**config.mk**
```make
export PLATFORM = asap7
export DESIGN_NAME = rf_hazard_scoreboard
export DESIGN_NICKNAME = d
export VERILOG_FILES = /design/src/rtl/hz_pkg.sv /design/src/rtl/hz_pend_counter.sv /design/src/rtl/rf_hazard_scoreboard.sv
export SDC_FILE = /design/constraint.sdc
export NUM_CORES = 1
export LEC_CHECK = 0
export BUFFER_PORTS_ARGS = -buffer_cell BUFx3_ASAP7_75t_R
export CAP_MARGIN = 5
export CELL_PAD_IN_SITES_DETAIL_PLACEMENT = 2
export CELL_PAD_IN_SITES_GLOBAL_PLACEMENT = 2
export CORE_MARGIN = 2
export CORE_UTILIZATION = 37
export CORNER = BC
export CTS_BUF_LIST = BUFx4_ASAP7_75t_R BUFx8_ASAP7_75t_R
export CTS_CLUSTER_DIAMETER = 30
export DETAILED_ROUTE_END_ITERATION = 10
export PLACE_DENSITY_LB_ADDON = 0.1
export SLEW_MARGIN = 0
export SYNTH_ARGS = -nofsm -noshare
export SYNTH_HDL_FRONTEND = slang
export SYNTH_HIERARCHICAL = 1
export SYNTH_MINIMUM_KEEP_SIZE = 0
export SYNTH_SLANG_ARGS = --single-unit
```
**constraint.sdc**
```tcl
# times in ps, capacitances in fF
create_clock -name CLK -period 403 [get_ports CLK]
set_clock_uncertainty 10 [all_clocks]
set_input_delay 60.45 -clock CLK [delete_from_list [all_inputs] [get_ports CLK]]
set_output_delay 60.45 -clock CLK [all_outputs]
set_load 1 [all_outputs]
```
**src/rtl/hz_pkg.sv**
```systemverilog
// Shared types and defaults for the register-file hazard scoreboard.
// Build option HZ_STALL_COUNTER_EN (used in rf_hazard_scoreboard) enables the stall performance counter.
package hz_pkg;

  typedef enum logic {
    RUN    = 1'b0,
    PCWAIT = 1'b1
  } hz_state_t;

  localparam int NREG       = 16;
  localparam int PC_REG_DEF = 15;
  localparam int CNT_W_DEF  = 2;

endpackage

```
**src/rtl/hz_pend_counter.sv**
```systemverilog
// One saturating up/down pending-write counter for a single register.
// err flags an increment at max or a decrement at zero in the current cycle.
module hz_pend_counter #(
  parameter int CNT_W = hz_pkg::CNT_W_DEF
) (
  input  logic CLK,
  input  logic RST,
  input  logic inc,
  input  logic dec,
  output logic err,
  output logic nonzero
);

  localparam logic [CNT_W-1:0] CNT_MAX = '1;

  logic [CNT_W-1:0] cnt;

  always_comb begin
    err     = (inc & ~dec & (cnt == CNT_MAX)) | (dec & ~inc & (cnt == '0));
    nonzero = |cnt;
  end

  // Simultaneous inc and dec cancel; otherwise move toward the bound but never past it.
  always_ff @(posedge CLK or posedge RST) begin
    if (RST) begin
      cnt <= '0;
    end else if (inc & ~dec & (cnt != CNT_MAX)) begin
      cnt <= cnt + 1'b1;
    end else if (dec & ~inc & (cnt != '0)) begin
      cnt <= cnt - 1'b1;
    end
  end

endmodule

```
**src/rtl/rf_hazard_scoreboard.sv**
```systemverilog
// Read-after-write scoreboard and stall sequencer for the 16-entry RF of the 4-stage pipeline.
// Define HZ_STALL_COUNTER_EN to build the STALL_CYCLES counter; otherwise it reads as zero.
module rf_hazard_scoreboard
  import hz_pkg::*;
#(
  parameter int CNT_W  = CNT_W_DEF,
  parameter int PC_REG = PC_REG_DEF
) (
  input  logic        CLK,
  input  logic        RST,
  input  logic        ID_VALID,
  input  logic [3:0]  ID_SA,
  input  logic [3:0]  ID_SB,
  input  logic [3:0]  ID_SD,
  input  logic [2:0]  ID_USE,
  input  logic        ID_RFLd,
  input  logic [3:0]  ID_C,
  input  logic        WB_RFLd,
  input  logic [3:0]  WB_C,
  output logic        HZPCld,
  output logic        IFID_Ld,
  output logic        CU_NOP,
  output logic [15:0] BUSY,
  output logic        PEND_ERR,
  output logic [15:0] STALL_CYCLES
);

  localparam logic [3:0] PC_IDX = 4'(PC_REG);

  hz_state_t        state, next_state;
  logic             hazard;
  logic             issue;
  logic [2:0]       src_busy;
  logic [NREG-1:0]  inc_vec;
  logic [NREG-1:0]  dec_vec;
  logic [NREG-1:0]  err_vec;

  // A WB to a source in this same cycle does not clear the hazard; the RF write lands at the edge.
  always_comb begin
    src_busy = {BUSY[ID_SD], BUSY[ID_SB], BUSY[ID_SA]};
    hazard   = ID_VALID & |(ID_USE & src_busy);
    issue    = ID_VALID & ~hazard & (state == RUN);
    for (int r = 0; r < NREG; r++) begin
      inc_vec[r] = issue & ID_RFLd & (ID_C == 4'(r));
      dec_vec[r] = WB_RFLd & (WB_C == 4'(r));
    end
  end

  for (genvar g = 0; g < NREG; g++) begin : g_pend
    hz_pend_counter #(.CNT_W(CNT_W)) u_cnt (
      .CLK     (CLK),
      .RST     (RST),
      .inc     (inc_vec[g]),
      .dec     (dec_vec[g]),
      .err     (err_vec[g]),
      .nonzero (BUSY[g])
    );
  end

  always_ff @(posedge CLK or posedge RST) begin
    if (RST) begin
      state <= RUN;
    end else begin
      state <= next_state;
    end
  end

  // PCWAIT holds fetch and bubbles ID until the new PC has been written back.
  always_comb begin
    next_state = state;
    HZPCld     = 1'b0;
    IFID_Ld    = 1'b0;
    CU_NOP     = 1'b1;
    case (state)
      RUN: begin
        HZPCld  = ~hazard;
        IFID_Ld = ~hazard;
        CU_NOP  = hazard | ~ID_VALID;
        if (issue & ID_RFLd & (ID_C == PC_IDX)) begin
          next_state = PCWAIT;
        end
      end
      PCWAIT: begin
        if (WB_RFLd & (WB_C == PC_IDX)) begin
          next_state = RUN;
        end
      end
      default: next_state = RUN;
    endcase
  end

  always_ff @(posedge CLK or posedge RST) begin
    if (RST) begin
      PEND_ERR <= 1'b0;
    end else if (|err_vec) begin
      PEND_ERR <= 1'b1;
    end
  end

`ifdef HZ_STALL_COUNTER_EN
  logic [15:0] stall_cnt;

  always_ff @(posedge CLK or posedge RST) begin
    if (RST) begin
      stall_cnt <= '0;
    end else if (~HZPCld & (stall_cnt != 16'hFFFF)) begin
      stall_cnt <= stall_cnt + 16'd1;
    end
  end

  assign STALL_CYCLES = stall_cnt;
`else
  assign STALL_CYCLES = 16'h0000;
`endif

endmodule

```
==> results of run 1 <==
layer usage:
layer	vias up	GRT usage, %	wire length (microns)
M1	1644	-	-
M3	155	13.78	694
M6	0	0	0
M7	-	0	0
M2	2302	13.39	534
M5	0	1.629	45
M4	37	2.179	101
worst paths after layout:
path                       slack, ps                    start                      end  cells after the start
hold / removal                    21                      RST  g_pend[12].u_cnt/cnt[1]                      2
min in group CLK                  43   g_pend[4].u_cnt/cnt[0]   g_pend[4].u_cnt/cnt[1]                      2
setup / recovery                  25  g_pend[10].u_cnt/cnt[1]                 PEND_ERR                     14
hold reg to reg                   43   g_pend[4].u_cnt/cnt[0]   g_pend[4].u_cnt/cnt[1]                      2
setup reg to reg                  25  g_pend[10].u_cnt/cnt[1]                 PEND_ERR                     14
max in group asynchronous        340                      RST                    state                      2
power by group:
group / leakage [nW] / internal (mW) / switching, mW / total [mW]
clock network: 0.641 / 0.0474 / 0.0452 / 0.0926
registers: 4.18 / 0.153 / 0.0208 / 0.174
logic: 34.2 / 0.113 / 0.120 / 0.233
total: 39.0 / 0.313 / 0.186 / 0.499
state kept, by name, summed over array words and instances (netlist names):
name and cells:
PEND_ERR 1, state 1, g_pend.u_cnt/cnt 32
placed cells by master (no fill, tap or decap), drive strengths merged, types with 16 or more instances in the layout:
cell type,Yosys,routed
AO21,73,73
OAI22,16,16
DFFASRHQN,34,34
AND3,41,41
NOR2,50,50
INV,68,69
TIELO,1,16
AOI211,16,16
NAND2,22,22
BUF,56,88
AND2,46,46
TIEHI,17,34
logic make-up (layout without fill, tap and decap cells):
group | after synthesis | after routing | share of synthesized area, %
AND/OR/NAND/NOR | 184 | 184 | 32.52
buffers and inverters | 124 | 157 | 16.25
AO/OA/AOI/OAI | 121 | 121 | 25.95
flip-flops | 34 | 34 | 23.82
other | 18 | 50 | 1.455
cell type report:
cell class | instances | share of cell area (%)
clock buffers | 7 | 1.302
inverters | 68 | 5.377
multi-input cells | 305 | 52.33
clock inverters | 1 | 0.09646
tie cells | 50 | 3.617
flip-flops and latches | 34 | 21.32
repair buffers | 81 | 11.72
well taps | 88 | 4.244
stage by stage:
step	worst slack [ps]	hold slack, ps	cells
floorplan	30.21	37.34	513
global placement	20.07	42.86	626
detailed placement	14.84	43.55	626
CTS	24.13	20.82	634
global route	12.70	19.46	634
finish	24.95	20.97	634
==> flow_summary.toml, run 1 <==
[logic_synthesis]
synth_area_leaders = "DFFASRHQNx1, AO21x1, NOR2x1"
syn_area_sq_um = 54.11
yosysMostFrequentCell = "AO21x1"
synth.distinct_cells = 27
synthCells = 481
async_flop_share_pct = 100.0
syn_area_per_cell_sq_um = 0.1125
ys_top_cells_by_count = "AO21x1, NOR2x1, INVx1, AND3x1, BUFx2"
synth_top_area_cell = "DFFASRHQNx1"
synth_seq_cells = 34
yosys_warnings = 48
ys_seq_area_share_pct = 23.82
synth.top_cell.area_share_pct = 23.82
ys.flop_type = "DFFASRHQNx1"

[final_layout]
multiInputGateArea_sq_um = 31.64
fin_util_pct = 42.46
fin_nets = 573
nFillCells = 995
design_area_sq_um = 60.46
seq_area_sq_um = 12.89
n_antenna_cell = 0
syn2layout_area_growth_pct = 11.75
drive_gt1_share_pct = 34.80

[setup_path]
worstSetupPathType = "register to register"
crit_path_max_fanout = 4
start_kind = "register"
critPathRequiredTime_ps = 430
crit_top_cell = "OR4x1"
worstPathCellList = "NAND2x1, AND2x2, AO21x1, OA222x2, AOI22x1, AND4x1, AND2x2, NOR2x1, AND3x1, AO21x1, OR4x1, OR5x1, OR4x1, OR4x1"
cpMaxStageDelayCell = "DFFASRHQNx1"
slowest_delay_ps = 46
worst_ep_arrival_time_ps = 405
end_kind = "register"
path_buf_inv = 0
crit_family = "simple AND/OR/NAND/NOR gates"

[floorplanning]
die_w_microns = 16.09
initial_core_util_pct = 37.99
die_h_microns = 16.09
io_pins = 64
design.core.area_sq_um = 142.4
fp.dieArea_sq_um = 259.0
placementRows = 44

[timing]
min_period_ps = 378.0
worst_pin_slew_ps = 52.17
period_share_pct = 93.81
finalHoldViolations = 0
setup_violations = 0
slew-limit-headroom_pct = 83.70
slew_viol_final = 0
rsz0062_at_grt = "false"
fmax_ghz = 2.645
finalSetupTns_ps = 0

[cts]
cts_tree = "built"
ctsHtreeMaxLevel = 2
cts-root-buf = "BUFx4"
clockBufferDepth = 2
cts_setup_buffers = 0
cts_sinks = 34
cts-buffers-inserted = 5
ctsResizeCount = 0
cts.reportedPaths.clkPinSlew_ps = 17
hold_buffers = 0
clock_latency_ps = 42

[run]
maxCapViolations = 0

[drt]
drt_iter0_drc = 53
dr.pass1.iters = 2
wire_per_inst_microns = 2.170
drc = 0
ant_nets = 0
vias_per_cell = 6.527
vias = 4138
routed_wl_microns = 1376

[outcome]
status = "finished, final reports clean"

[global_routing]
grt_overflow_total = 0
track_usage_pct = 6.440
grt_pass1_vias = 4129
grt_max_degree = 18
grt_first_pass_wirelength_microns = 2159

[power_and_ir_drop]
ir_drop_mv = 1.378
finalPower_uw = 499.4
leakage_nw = 39.00
p_per_area_mw_per_mm2 = 8260

[worst_hold_path]
hold_class = "primary input to asynchronous set/reset pin"

[place]
gp_congestion = 0.5563
dp_hpwl_microns = 1161
dpl_cell_area_sq_um = 59.62
io_buffers = 47
Power figures use the tool's default switching activity.
==> run 2: changes to the inputs <==
--- a/config.mk
+++ b/config.mk
@@ -16,6 +16,7 @@
 export CTS_CLUSTER_DIAMETER = 30
 export DETAILED_ROUTE_END_ITERATION = 10
 export PLACE_DENSITY_LB_ADDON = 0.1
+export REMOVE_ABC_BUFFERS = 1
 export SLEW_MARGIN = 0
 export SYNTH_ARGS = -nofsm -noshare
 export SYNTH_HDL_FRONTEND = slang
==> flow_summary.toml, run 2 (same netlist as run 1, synthesis figures left out) <==
[drt]
vias_per_cell = 6.487
wire_per_inst_microns = 2.177
drt_iter0_drc = 113
vias = 4113
ant_nets = 0
dr.pass1.iters = 4
routed_wl_microns = 1380
drc = 0

[cts]
cts_setup_buffers = 0
ctsResizeCount = 0
cts-root-buf = "BUFx4"
cts.reportedPaths.clkPinSlew_ps = 17
hold_buffers = 0
cts_sinks = 34
clock_latency_ps = 43
cts-buffers-inserted = 5
cts_tree = "built"
ctsHtreeMaxLevel = 2
clockBufferDepth = 2

[setup_path]
crit_path_max_fanout = 12
start_kind = "register"
critPathRequiredTime_ps = 431
ff2ff_path_depth = 14
worstSetupPathType = "register to register"
end_kind = "register"
worst_ep_arrival_time_ps = 410

[timing]
finalHoldViolations = 0
rsz0062_at_grt = "false"
worst_pin_slew_ps = 51.02
slew_viol_final = 0
setup_violations = 0
finalSetupTns_ps = 0
fmax_ghz = 2.622
slew-limit-headroom_pct = 84.06
min_period_ps = 381.4
period_share_pct = 94.65

[final_layout]
syn2layout_area_growth_pct = 11.75
top_register = "g_pend.u_cnt/cnt"
fin_nets = 573
layout_common_cells = "BUFx3, AO21x1, NOR2x1"
n_antenna_cell = 0
drive_gt1_share_pct = 34.80
design_area_sq_um = 60.46
final_common_cell = "BUFx3"
largest_registers = "g_pend.u_cnt/cnt x32, PEND_ERR x1, state x1"
largest_reg_flops = 32

[global_routing]
grt_pass1_vias = 4130
grt_overflow_total = 0
grt_first_pass_wirelength_microns = 2135
track_usage_pct = 6.441
grt_max_degree = 18

[worst_hold_path]
hold_class = "primary input to asynchronous set/reset pin"

[power_and_ir_drop]
leakage_nw = 39.00
p_per_area_mw_per_mm2 = 8284
ir_drop_mv = 1.459

[floorplanning]
die_h_microns = 16.09
placementRows = 44
die_w_microns = 16.09
io_pins = 64
initial_core_util_pct = 37.99
design.core.area_sq_um = 142.4
fp.dieArea_sq_um = 259.0

[place]
io_buffers = 47
gp_congestion = 0.5663
dpl_cell_area_sq_um = 59.62
dp_hpwl_microns = 1148

[outcome]
status = "finished, final reports clean"

[run]
maxCapViolations = 0
-- run 2: stage by stage --
step                power, mW  setup WS, ps  hold slack [ps]  utilization (%)  cells
finish                 0.5009         21.58            20.05            42.46    634
floorplan              0.3275         24.73            37.34                -    457
detailed placement     0.4099         12.45            43.33            41.86    626
global placement       0.4065         17.80            42.84            41.86    626
CTS                    0.5041         21.63            19.90            42.46    634
global route           0.5215         10.53            19.81            42.46    634
-- run 2: power by group --
group	total, mW	leakage, nW	switching (mW)	internal (mW)
clock network	0.0938	0.641	0.0464	0.0474
logic	0.233	34.2	0.121	0.113
registers	0.174	4.18	0.0204	0.153
total	0.501	39.0	0.187	0.313
-- run 2: layout make-up --
cell class	count	area (sq um)
Clock inverter	1	0.05832
Multi-Input combinational cell	305	31.64
Inverter	68	3.251
Timing Repair Buffer	81	7.086
Clock buffer	7	0.7873
Tie cell	50	2.187
Sequential cell	34	12.89
Tap cell	88	2.566
Fill cell	1006	81.95
-- run 2: critical path: stages (launching register included) --
cell,delay [ps]
DFFASRHQNx1,46
NAND2x1,17
AND2x2,21
AO21x1,15
OA222x2,23
AOI22x1,14
AND3x4,25
BUFx3,21
AND5x1,37
NOR2x1,20
AND3x1,18
AO21x1,16
OR5x1,31
OR4x1,29
OR4x1,27
-- run 2: layer usage --
layer  global-route usage, %  routed length, microns  up-vias  share of wire, %
M1                         -                       -     1644                 -
M2                     13.87                     574     2315                42
M3                     13.17                     678      127                49
M4                     2.569                      96       27               7.0
M5                     1.489                      31        0               2.2
M6                         0                       0        0                 0
M7                         0                       0        -                 0
-- run 2: path summary, 6_finish.rpt --
kind | start | slack, ps | end
worst min register to register | g_pend[2].u_cnt/cnt[1] | 44 | g_pend[2].u_cnt/cnt[1]
worst max-delay path | g_pend[6].u_cnt/cnt[1] | 22 | PEND_ERR
min in group CLK | g_pend[2].u_cnt/cnt[1] | 44 | g_pend[2].u_cnt/cnt[1]
max in group asynchronous | RST | 342 | g_pend[4].u_cnt/cnt[0]
worst min-delay path | RST | 20 | g_pend[15].u_cnt/cnt[1]
worst max register to register | g_pend[6].u_cnt/cnt[1] | 22 | PEND_ERR
